$ cat src/rtl/psg_pkg.sv
// Shared types and defaults for the PSG bus writer and its command FIFO.
package psg_pkg;
  typedef enum logic [2:0] {IDLE, SETUP, STROBE, WAIT_HI, RECOVER} psg_wr_state_e;
  localparam int PSG_DIV_DEFAULT     = 28;
  localparam int PSG_TIMEOUT_DEFAULT = 64;
endpackage

$ cat src/rtl/psg_cmd_fifo.sv
// Synchronous command FIFO with an occupancy count; full/empty derive from the registered count.
module psg_cmd_fifo #(
  parameter int WIDTH = 8,
  parameter int DEPTH = 8
) (
  input  logic                     clk_i,
  input  logic                     rst_ni,
  input  logic                     push_i,
  input  logic [WIDTH-1:0]         data_i,
  input  logic                     pop_i,
  output logic [WIDTH-1:0]         head_o,
  output logic                     full_o,
  output logic                     empty_o,
  output logic [$clog2(DEPTH):0]   count_o
);
  localparam int AW = $clog2(DEPTH);
  localparam int CW = AW + 1;

  logic [WIDTH-1:0] mem_q [DEPTH];
  logic [AW-1:0]    wr_ptr_q, wr_ptr_d;
  logic [AW-1:0]    rd_ptr_q, rd_ptr_d;
  logic [CW-1:0]    count_q, count_d;

  // Storage is not reset; only pointers and count define what is valid.
  always_ff @(posedge clk_i) begin
    if (push_i) mem_q[wr_ptr_q] <= data_i;
  end

  always_comb begin
    wr_ptr_d = wr_ptr_q;
    rd_ptr_d = rd_ptr_q;
    count_d  = count_q;
    if (push_i) wr_ptr_d = wr_ptr_q + AW'(1);
    if (pop_i)  rd_ptr_d = rd_ptr_q + AW'(1);
    unique case ({push_i, pop_i})
      2'b10:   count_d = count_q + CW'(1);
      2'b01:   count_d = count_q - CW'(1);
      default: count_d = count_q;
    endcase
  end

  always_ff @(posedge clk_i or negedge rst_ni) begin
    if (!rst_ni) begin
      wr_ptr_q <= '0;
      rd_ptr_q <= '0;
      count_q  <= '0;
    end else begin
      wr_ptr_q <= wr_ptr_d;
      rd_ptr_q <= rd_ptr_d;
      count_q  <= count_d;
    end
  end

  assign head_o  = mem_q[rd_ptr_q];
  assign full_o  = (count_q == CW'(DEPTH));
  assign empty_o = (count_q == '0);
  assign count_o = count_q;
endmodule

$ cat src/rtl/psg_bus_writer.sv
// Drains buffered PSG command bytes through the nCE/nWE/D write handshake, paced by the
// divided PSG clock and the synchronised READY line.
module psg_bus_writer
  import psg_pkg::*;
#(
  parameter int PSG_DIV    = PSG_DIV_DEFAULT,
  parameter int FIFO_DEPTH = 8,
  parameter int TIMEOUT    = PSG_TIMEOUT_DEFAULT
) (
  input  logic                          CLK100MHZ,
  input  logic                          CPU_RESETN,
  input  logic [7:0]                    wr_data,
  input  logic                          wr_valid,
  output logic                          wr_ready,
  output logic                          psg_clk,
  output logic                          psg_nCE,
  output logic                          psg_nWE,
  output logic [7:0]                    psg_D,
  input  logic                          psg_READY,
  output logic                          busy,
  output logic                          err_timeout,
  output logic [$clog2(FIFO_DEPTH):0]   fifo_count
);
  localparam int DIV_W  = $clog2(PSG_DIV);
  localparam int TCNT_W = $clog2(TIMEOUT + 1);

  logic [DIV_W-1:0]  div_q, div_d;
  logic              psg_clk_q, psg_clk_d;
  logic              rdy_meta_q, rdy_s_q;
  psg_wr_state_e     state_q, state_d;
  logic [TCNT_W-1:0] tcnt_q, tcnt_d;
  logic              strobe_q, strobe_d;
  logic [7:0]        d_q, d_d;
  logic              err_q, err_d;
  logic              tick, pop, push, fifo_full, fifo_empty;
  logic [7:0]        fifo_head;

  assign tick     = psg_clk_q;
  assign push     = wr_valid & ~fifo_full;
  assign wr_ready = ~fifo_full;

  psg_cmd_fifo #(.WIDTH(8), .DEPTH(FIFO_DEPTH)) u_fifo (
    .clk_i   (CLK100MHZ),
    .rst_ni  (CPU_RESETN),
    .push_i  (push),
    .data_i  (wr_data),
    .pop_i   (pop),
    .head_o  (fifo_head),
    .full_o  (fifo_full),
    .empty_o (fifo_empty),
    .count_o (fifo_count)
  );

  always_comb begin
    div_d     = (div_q == DIV_W'(PSG_DIV - 1)) ? '0 : div_q + DIV_W'(1);
    psg_clk_d = (div_q == DIV_W'(PSG_DIV - 1));
  end

  always_comb begin
    state_d = state_q;
    tcnt_d  = tcnt_q;
    d_d     = d_q;
    err_d   = err_q;
    pop     = 1'b0;
    if (tick && tcnt_q != TCNT_W'(TIMEOUT)) tcnt_d = tcnt_q + TCNT_W'(1);
    if (tick) begin
      unique case (state_q)
        IDLE: begin
          if (!fifo_empty) begin
            pop     = 1'b1;
            d_d     = fifo_head;
            state_d = SETUP;
          end
        end
        SETUP:   state_d = STROBE;
        STROBE: begin
          if (!rdy_s_q) begin
            state_d = WAIT_HI;
          end else if (tcnt_q == TCNT_W'(TIMEOUT - 1)) begin
            err_d   = 1'b1;
            state_d = RECOVER;
          end
        end
        WAIT_HI: begin
          if (rdy_s_q) begin
            state_d = RECOVER;
          end else if (tcnt_q == TCNT_W'(TIMEOUT - 1)) begin
            err_d   = 1'b1;
            state_d = RECOVER;
          end
        end
        RECOVER: state_d = IDLE;
        default: state_d = IDLE;
      endcase
    end
    if (state_d != state_q) tcnt_d = '0;
    // Strobe is registered from the next state so nCE/nWE never glitch on decode.
    strobe_d = (state_d == STROBE) || (state_d == WAIT_HI);
  end

  always_ff @(posedge CLK100MHZ or negedge CPU_RESETN) begin
    if (!CPU_RESETN) begin
      div_q      <= '0;
      psg_clk_q  <= 1'b0;
      rdy_meta_q <= 1'b1;
      rdy_s_q    <= 1'b1;
      state_q    <= IDLE;
      tcnt_q     <= '0;
      strobe_q   <= 1'b0;
      d_q        <= '0;
      err_q      <= 1'b0;
    end else begin
      div_q      <= div_d;
      psg_clk_q  <= psg_clk_d;
      rdy_meta_q <= psg_READY;
      rdy_s_q    <= rdy_meta_q;
      state_q    <= state_d;
      tcnt_q     <= tcnt_d;
      strobe_q   <= strobe_d;
      d_q        <= d_d;
      err_q      <= err_d;
    end
  end

  assign psg_clk     = psg_clk_q;
  assign psg_nCE     = ~strobe_q;
  assign psg_nWE     = ~strobe_q;
  assign psg_D       = d_q;
  assign err_timeout = err_q;
  assign busy        = (state_q != IDLE) || (fifo_count != '0);
endmodule
$ cat config.mk
export PLATFORM = ihp-sg13g2
export DESIGN_NAME = psg_bus_writer
export DESIGN_NICKNAME = d
export VERILOG_FILES = /design/src/rtl/psg_pkg.sv /design/src/rtl/psg_cmd_fifo.sv /design/src/rtl/psg_bus_writer.sv
export SDC_FILE = /design/constraint.sdc
export NUM_CORES = 1
export LEC_CHECK = 0
export ABC_AREA = 1
export BUFFER_PORTS_ARGS = -buffer_cell sg13g2_buf_2
export CAP_MARGIN = 30
export CORE_MARGIN = 20
export CORE_UTILIZATION = 60
export DETAILED_ROUTE_END_ITERATION = 7
export PLACE_DENSITY_LB_ADDON = 0.25
export SLEW_MARGIN = 5
export SYNTH_ARGS = -nofsm -noshare
export SYNTH_HDL_FRONTEND = slang
export SYNTH_HIERARCHICAL = 1
export SYNTH_SLANG_ARGS = --single-unit
$ cat constraint.sdc
create_clock -name CLK100MHZ -period 1.8 [get_ports CLK100MHZ]
set_input_delay 0.18 -clock CLK100MHZ [delete_from_list [all_inputs] [get_ports CLK100MHZ]]
set_output_delay 0.18 -clock CLK100MHZ [all_outputs]
set_load 0.05 [all_outputs]
==> results of run 1 <==
## power by group
group          switching, W  internal, W  total (W)
clock network      0.000550     0.000688    0.00124
logic              0.000983     0.000600    0.00158
registers          0.000335      0.00418    0.00452
total               0.00187      0.00547    0.00734
## final cells by class
type / count / area [um2]
Clock buffer: 17 / 392
Clock inverter: 10 / 54.4
Fill cell: 650 / 4200
Inverter: 55 / 327
Multi-Input combinational cell: 362 / 3260
Sequential cell: 102 / 5000
Tie cell: 64 / 464
Timing Repair Buffer: 65 / 537
## logic make-up (layout without fill, tap and decap cells)
kind of cell / after synthesis / in the layout / share of synthesized area, %
other cells: 1 / 64 / 0.0813
simple gates: 214 / 214 / 19.7
mux: 8 / 8 / 1.63
compound gates: 130 / 130 / 13.6
buf+inv: 74 / 147 / 7.38
flops: 102 / 102 / 56.0
xor+xnor: 10 / 10 / 1.63
## metal layers
layer | routed length [um] | global-route usage [%]
Metal4 | 469 | 0.0348
Metal2 | 7960 | 20.3
Metal5 | 0 | 0
Metal3 | 6290 | 12.2
## how the worst max path moves through the flow
stage | slack [ns] | to | start
floorplan | 0.35 | u_fifo/mem_q[5][0]$_DFFE_PP_ | u_fifo/count_o[0]$_DFFE_PN0P_
finish | 0.29 | u_fifo/mem_q[7][2]$_DFFE_PP_ | u_fifo/count_o[0]$_DFFE_PN0P_
CTS | 0.30 | u_fifo/mem_q[7][3]$_DFFE_PP_ | u_fifo/count_o[0]$_DFFE_PN0P_
detailed placement | 0.34 | u_fifo/mem_q[4][2]$_DFFE_PP_ | u_fifo/count_o[0]$_DFFE_PN0P_
global route | 0.12 | u_fifo/mem_q[7][3]$_DFFE_PP_ | u_fifo/count_o[0]$_DFFE_PN0P_
global placement | 0.40 | u_fifo/mem_q[7][2]$_DFFE_PP_ | u_fifo/count_o[2]$_DFFE_PN0P_
## through the flow
| step | hold WS [ns] | worst slack [ns] | utilization [%] | total power [W] |
|---|---|---|---|---|
| after CTS | 0.0568 | 0.300 | 70.5 | 0.00736 |
| after global routing | 0.0522 | 0.122 | 70.5 | 0.00767 |
| after detailed placement | 0.188 | 0.342 | 67.3 | 0.00611 |
| final | 0.0710 | 0.290 | 70.5 | 0.00734 |
| after global placement | 0.196 | 0.397 | 67.3 | 0.00603 |
| after floorplan | 0.184 | 0.355 | - | 0.00568 |
## registers in the layout, summed over array words and instances, names as in the netlist
| register | cells |
|---|---|
| rdy_s_q | 1 |
| tcnt_q | 7 |
| u_fifo/rd_ptr_q | 3 |
| rdy_meta_q | 1 |
| u_fifo/wr_ptr_q | 3 |
| psg_D | 8 |
| psg_clk | 1 |
| u_fifo/count_o | 4 |
| err_timeout | 1 |
| u_fifo/mem_q | 64 |
| div_q | 5 |
| strobe_q | 1 |
| state_q | 3 |
## layout by cell type (no fill, tap or decap), types with 2 or more instances in the layout
cell type	instances
dfrbpq_1	102
nand2_1	100
o21ai_1	80
tiehi	64
inv_1	58
a21oi_1	40
buf_1	33
buf_2	31
nor2_1	30
nor2b_1	20
nor3_1	17
buf_8	16
nand3_1	15
nand2b_1	8
mux2_1	8
nand2_2	8
nor2_2	7
xnor2_1	7
inv_2	5
a22oi_1	5
nor2b_2	4
xor2_1	3
a21o_1	3
nor4_1	2
==> run_results.csv, run 1 <==
group,metric,value,unit
run_status,status,"finished with violations",
run_status,violations,"fanout limit",
synth,synth.area.top_cells,"dfrbpq_1, nand2_1, o21ai_1",
floorplan,chipHeight,162,um
floorplan,num_io_pins,30,
place,placed_area,9570,um2
cts,clockRootBuffer,"buf_4",
grt,grt_pass1_wl,23800,um
sta,worstMarginPinSlew,0.334,ns
pwr,power_density,731,nW/um2
layout,diodes,0,
grt,overflow,0,
synth,yosysTopAreaCellShare,56.0,%
synth,synth_cell_types,32,
floorplan,die-area,26200,um2
floorplan,start_util,62.7,%
sta,fin_crit_sh,83.9,%
cts,cts_hold_buffers,1,
sta,fmaxAchievable,662,MHz
sta,final_hold_viol_count,0,
setup_path,max_stage_delay,0.27,ns
route,firstDrtPassIters,4,
setup_path,worstSetupStartpointType,"register",
sta,fin_tns_setup,0,ns
layout,drive_gt1_share,11.3,%
layout,final_nets,679,
setup_path,slowest_stage,"nor2b_1",
setup_path,critPathBufInv,2,
place,gp_congestion,0.480,
setup_path,regToRegStartpoint,"u_fifo/count_o[0]$_DFFE_PN0P_",
setup_path,r2r_cells,9,
setup_path,cp-end-kind,"register",
cts,cts_htree_levels,4,
synth,synth_cells,539,
synth,ys_warn_count,4,
floorplan,rows,31,
grt,grt_max_degree,17,
setup_path,crit_type,"reg -> reg",
worst_hold_path,hold_class,"in -> async",
synth,syn_area,8930,um2
layout,area_growth,12.4,%
sta,drv_fanout,1,
grt,track_usage,7.88,%
cts,cts_sinks,102,
grt,antenna_found_initial,0,
place,portBuffers,29,
pwr,total_leakage_power,319,nW
setup_path,crit_path_frequent_cell,"nor2b_1",
cts,cts_tree,"done",
run,cap_violations,0,
cts,postCtsSetupRepairBufs,0,
sta,finalMaxSlewViolations,0,
setup_path,r2r_end,"u_fifo/mem_q[7][2]$_DFFE_PP_",
setup_path,crit_family,"simple AND/OR/NAND/NOR gates",
route,ant_nets,0,
route,drtIter0Drc,252,
synth,synth_seq_cells,102,
synth,ys_top_cells_by_count,"dfrbpq_1, nand2_1, o21ai_1",
pwr,peakVddDrop,29.3,mV
cts,clkSlewWorstSetupHoldPaths,0.04,ns
synth,synth_top_area_cell,"dfrbpq_1",
cts,cts_buffer_depth,2,
place,dp_hpwl,11200,um
route,vias,3924,
synth,yosysSeqAreaShare,56.0,%
setup_path,worstPathCellList,"inv_1 -> nand3_1 -> nor2b_1 -> nor2b_1 -> nand2_1 -> nor2_2 -> buf_1 -> nor2_1 -> a21oi_1",
layout,final_cells,675,
setup_path,crit_fanout,8,
grt,grt_pass1_vias,3883,
route,wirelength,14700,um
sta,relSlewSlack,86.7,%
setup_path,r2r_slack,0.29,ns
setup_path,cp.required,2.01,ns
layout,final_area,10000,um2
setup_path,critical_path_arrival,1.72,ns
floorplan,fp.coreArea,14200,um2
route,wire_per_inst,21.8,um
cts,cts_made_buffers,17,
sta,skew,0.00881,ns
synth,synthFlopType,"dfrbpq_1",
place,dp.cells,647,
setup_path,crit_cells,9,
route,drc,0,
floorplan,die_w,162,um
cts,cts-resized-gates,0,
sta,period_minus_slack,1.51,ns
sta,setup_viol,0,
sta,rsz0062_at_grt,"false",
synth,synth_area_per_cell,16.6,um2
route,viasPerCell,5.81,
cts,clk_latency,0.34,ns
floorplan,taps,0,
synth,synth.most_common_cell,"dfrbpq_1",
Note: power is estimated with default switching activity, not from simulation.
==> run 2: changes to the inputs <==
- clock period: 1.8 -> 1.4 ns (I/O delays scaled with it)
==> run_results.csv, run 2 (synthesis results as in run 1) <==
group,metric,value,unit
cts,clk_latency,0.34,ns
sta,drv_fanout,1,
layout,mostFrequentLayoutCell,"dfrbpq_1",
setup_path,critical_path_arrival,1.53,ns
setup_path,cp.required,1.60,ns
cts,cts_tree,"done",
floorplan,num_io_pins,30,
route,viasPerCell,5.64,
floorplan,chipHeight,162,um
route,wire_per_inst,21.7,um
setup_path,cp-end-kind,"register",
grt,grt_pass1_vias,3798,
sta,relSlewSlack,89.7,%
run_status,status,"finished with violations",
setup_path,crit_fanout,5,
pwr,total_leakage_power,303,nW
layout,final_util,71.7,%
place,placed_area,9640,um2
cts,cts_buffer_depth,2,
pwr,peakVddDrop,16.5,mV
sta,fin_crit_sh,95.1,%
floorplan,fp.coreArea,14200,um2
worst_hold_path,hp-start,"wr_valid",
floorplan,taps,0,
cts,clockRootBuffer,"buf_4",
route,vias,3881,
cts,cts_made_buffers,17,
layout,area_growth,14.3,%
route,ant_nets,0,
grt,antenna_found_initial,0,
floorplan,rows,31,
sta,rsz0062_at_grt,"true",
grt,overflow,0,
layout,num-fill-cells,682,
sta,period_minus_slack,1.33,ns
setup_path,crit_path_frequent_cell,"nor2_1",
sta,finalMaxSlewViolations,0,
sta,worstMarginPinSlew,0.258,ns
setup_path,worstPathCellList,"inv_1 -> nand3_1 -> nor2_1 -> nor2_1 -> nor2b_2 -> nand2_2 -> nor2_1 -> inv_1 -> nand2_1 -> xnor2_1 -> o21ai_1",
setup_path,crit_type,"reg -> reg",
grt,track_usage,7.81,%
sta,fmaxAchievable,751,MHz
place,gp_congestion,0.475,
pwr,power_density,928,nW/um2
run_status,violations,"fanout limit",
place,portBuffers,29,
layout,top_register,"u_fifo/mem_q",
grt,grt_pass1_wl,23500,um
layout,final_area,10200,um2
route,drtIter0Drc,218,
worst_hold_path,hold_class,"in -> reg",
cts,clkSlewWorstSetupHoldPaths,0.04,ns
layout,final_cell_mix,"dfrbpq_1, nand2_1, o21ai_1",
layout,largest_reg_flops,64,
route,firstDrtPassIters,4,
floorplan,die-area,26200,um2
setup_path,regToRegStartpoint,"u_fifo/count_o[1]$_DFFE_PN0P_",
route,drc,0,
cts,cts_htree_levels,4,
floorplan,start_util,62.7,%
sta,final_hold_viol_count,0,
floorplan,die_w,162,um
setup_path,slowest_stage,"dfrbpq_1",
route,wirelength,14900,um
sta,setup_viol,0,
run,cap_violations,0,
cts,cts_sinks,102,
grt,grt_max_degree,17,
setup_path,startpoint,"u_fifo/count_o[1]$_DFFE_PN0P_",
sta,skew,0.0113,ns
layout,drive_gt1_share,12.6,%
place,dp_hpwl,11300,um
setup_path,max_stage_delay,0.21,ns
layout,final_nets,692,
setup_path,worstSetupStartpointType,"register",
layout,diodes,0,
[run 2: changes by cell type in the layout (fill, tap and decap cells not counted)]
| cell | change |
|---|---|
| buf_4 | +2 |
| buf_1 | +6 |
| nor3_2 | +2 |
| nor3_1 | -2 |
| buf_2 | +3 |
| dlygate4sd3_1 | +1 |
| nor2b_2 | +2 |
| buf_8 | +1 |
| dfrbpq_1 | -1 |
| dfrbpq_2 | +1 |
| nor2b_1 | -2 |
[run 2: routing by layer]
metal / part of all wire [%] / vias to the layer above / track usage, % / wire (um)
Metal2: 54 / 1719 / 20.7 / 8090
Metal3: 41 / 90 / 11.6 / 6150
Metal1: - / 2072 / - / -
Metal4: 4.8 / 0 / 0 / 711
Metal5: 0 / - / 0 / 0
[run 2: final cells by class]
class / count / area, um2 / share of cell area, %
Inverter: 55 / 327 / 3.20
Tie cell: 64 / 464 / 4.56
Clock inverter: 10 / 54.4 / 0.534
Sequential cell: 102 / 5000 / 49.0
Clock buffer: 17 / 392 / 3.84
Timing Repair Buffer: 78 / 677 / 6.64
Multi-Input combinational cell: 362 / 3280 / 32.2
[run 2: stage by stage]
step	worst slack [ns]	TNS, ns	power (W)	hold WS, ns	std cells
5_1_grt	-0.0761	-0.414	0.00990	0.0788	688
6_report	0.0684	0	0.00946	0.110	688
3_3_place_gp	0.113	0	0.00778	0.191	654
4_1_cts	0.0305	0	0.00947	0.0158	682
3_5_place_dp	0.0433	0	0.00788	0.188	654
2_1_floorplan	0.0221	0	0.00731	0.184	602
[run 2: final timing paths]
kind                                                        to  slack, ns  depth (start not counted)
worst max-delay path             u_fifo/count_o[1]$_DFFE_PN0P_       0.07                         11
worst min-delay path            u_fifo/wr_ptr_q[1]$_DFFE_PN0P_       0.11                          4
worst max register to register   u_fifo/count_o[1]$_DFFE_PN0P_       0.07                         11
worst min register to register               rdy_s_q$_DFF_PN1_       0.20                          0
max in group asynchronous        u_fifo/count_o[1]$_DFFE_PN0P_       0.69                          3
min in group asynchronous                   div_q[3]$_DFF_PN0_       0.39                          2
[run 2: timing repair]
action	CTS	global route
endpoints found under the hold margin	1	1
endpoints found under the setup margin	0	61
setup buffers	0	5
gates resized for setup	0	6
hold buffers	1	1
[run 2: worst max-delay path: cells and delay by family (launching register included)]
kind	cells	cell delay, ns
AND/OR/NAND/NOR	7	0.67
XOR/XNOR	1	0.08
flip-flops	1	0.21
AO/OA/AOI/OAI	1	0.11
buffers and inverters	2	0.13
[run 2: power breakdown]
group / internal [W] / switching, W / total (W)
clock network: 0.000884 / 0.000693 / 0.00158
logic: 0.000801 / 0.00130 / 0.00210
registers: 0.00538 / 0.000410 / 0.00579
==> run 3: changes to the inputs <==
==> constraint.sdc (replaced) <==
create_clock -name CLK100MHZ -period 1.4 [get_ports CLK100MHZ]
set_input_delay 0.35 -clock CLK100MHZ [delete_from_list [all_inputs] [get_ports CLK100MHZ]]
set_output_delay 0.35 -clock CLK100MHZ [all_outputs]
set_load 0.05 [all_outputs]
==> run_results.csv, run 3 (synthesis results as in run 1) <==
group,metric,value,unit
route,firstDrtPassIters,4,
cts,clockRootBuffer,"buf_4",
pwr,power,0.00953,W
layout,num-fill-cells,653,
layout,largest_reg_flops,64,
sta,relSlewSlack,89.4,%
sta,fmaxAchievable,745,MHz
route,viasPerCell,5.73,
setup_path,slowest_stage,"dfrbpq_2",
route,wirelength,15300,um
sta,setup_viol,0,
layout,final_util,71.7,%
grt,antenna_found_initial,0,
pwr,total_leakage_power,309,nW
setup_path,worstPathCellList,"inv_4 -> nand3_1 -> nor2b_1 -> inv_1 -> buf_8",
floorplan,die-area,26200,um2
layout,top_register,"u_fifo/mem_q",
grt,track_usage,8.14,%
setup_path,crit_fanout,4,
route,drtIter0Drc,265,
floorplan,rows,31,
setup_path,crit_type,"reg -> out",
run_status,violations,"fanout limit",
floorplan,die_w,162,um
sta,fin_ws,0.0570,ns
cts,clk_latency,0.34,ns
grt,overflow,0,
grt,grt_pass1_wl,24500,um
route,drc,0,
setup_path,max_stage_delay,0.21,ns
setup_path,cp.required,1.05,ns
layout,drive_gt1_share,13.4,%
floorplan,start_util,62.7,%
setup_path,crit_family,"simple AND/OR/NAND/NOR gates",
sta,worstMarginPinSlew,0.266,ns
sta,period_minus_slack,1.34,ns
floorplan,fp.coreArea,14200,um2
setup_path,cp-end-kind,"output port",
route,ant_nets,0,
layout,mostFrequentLayoutCell,"dfrbpq_1",
layout,final_cell_mix,"dfrbpq_1, nand2_1, o21ai_1",
sta,drv_fanout,1,
cts,cts_hold_buffers,0,
route,wire_per_inst,22.3,um
floorplan,num_io_pins,30,
sta,fin_crit_sh,95.9,%
sta,finalMaxSlewViolations,0,
cts,cts_made_buffers,17,
sta,skew,0.00625,ns
layout,area_growth,14.3,%
layout,final_nets,691,
sta,fin_tns_setup,0,ns
run_status,status,"finished with violations",
setup_path,critical_path_arrival,0.99,ns
sta,whs,0.120,ns
cts,clkSlewWorstSetupHoldPaths,0.04,ns
route,vias,3939,
place,preCtsSetupSlack,0.0382,ns
floorplan,taps,0,
pwr,peakVddDrop,19.7,mV
worst_hold_path,hold_class,"in -> reg",
cts,cts_tree,"done",
place,gp_congestion,0.474,
setup_path,critPathBufInv,3,
cts,cts_sinks,102,
sta,final_hold_viol_count,0,
setup_path,worstSetupStartpointType,"register",
grt,grt_max_degree,17,
floorplan,chipHeight,162,um
grt,grt_pass1_vias,3909,
layout,diodes,0,
place,portBuffers,29,
cts,cts_htree_levels,4,
run,cap_violations,0,
pwr,power_density,934,nW/um2
cts,cts_buffer_depth,2,
place,dp_hpwl,11700,um
[run 3: changes by cell type in the layout (fill, tap and decap cells not counted), moves of 2 or more]
cell	before	now
nor3_1	15	17
inv_1	58	55
nor3_2	2	0
dlygate4sd3_1	2	0
buf_2	34	36
inv_2	5	7
buf_1	39	37
[run 3: power by group]
group | internal (W) | total, W | switching, W
clock | 0.000884 | 0.00160 | 0.000714
combinational | 0.000828 | 0.00216 | 0.00133
sequential | 0.00538 | 0.00577 | 0.000397
[run 3: metrics by stage]
stage / cells / cell area (um2)
2_1_floorplan: 602 / 9390
3_3_place_gp: 652 / 9640
3_5_place_dp: 652 / 9640
4_1_cts: 679 / 10100
5_1_grt: 687 / 10200
6_report: 687 / 10200
[run 3: per-layer routing]
layer   wire, um  vias to the layer above  track usage, %
Metal5         0                        -               0
Metal2      8410                     1747            21.8
Metal3      6150                      119            11.7
Metal1         -                     2073               -
Metal4       746                        0           0.348
[run 3: path summary, 6_finish.rpt]
path	slack, ns	depth (start not counted)	from	end
setup / recovery	0.06	5	u_fifo/count_o[1]$_DFFE_PN0P_	wr_ready
max in group asynchronous	0.82	2	CPU_RESETN	state_q[2]$_DFF_PN0_
hold / removal	0.12	2	psg_READY	rdy_meta_q$_DFF_PN1_
min in group asynchronous	0.25	1	CPU_RESETN	tcnt_q[3]$_DFFE_PN0P_
setup reg to reg	0.11	7	u_fifo/rd_ptr_q[1]$_DFFE_PN0P_	psg_D[4]$_DFFE_PN0P_
hold reg to reg	0.20	0	rdy_meta_q$_DFF_PN1_	rdy_s_q$_DFF_PN1_
[run 3: cell type report]
| class | count | area (um2) | share of cell area (%) |
|---|---|---|---|
| inverter | 55 | 336 | 3.29 |
| multi-input combinational | 362 | 3280 | 32.2 |
| sequential | 102 | 5000 | 49.0 |
| tie | 64 | 464 | 4.56 |
| timing repair buffer | 77 | 671 | 6.58 |
| clock inverter | 10 | 54.4 | 0.534 |
| clock buffer | 17 | 392 | 3.84 |
[run 3: repair_timing]
item / in CTS / in global routing
resized for setup: 0 / 12
setup endpoints to repair: 2 / 24
pin swaps: 1 / 2
setup buffers: 0 / 8
endpoints found under the hold margin: 0 / 0
gates cloned: 0 / 0
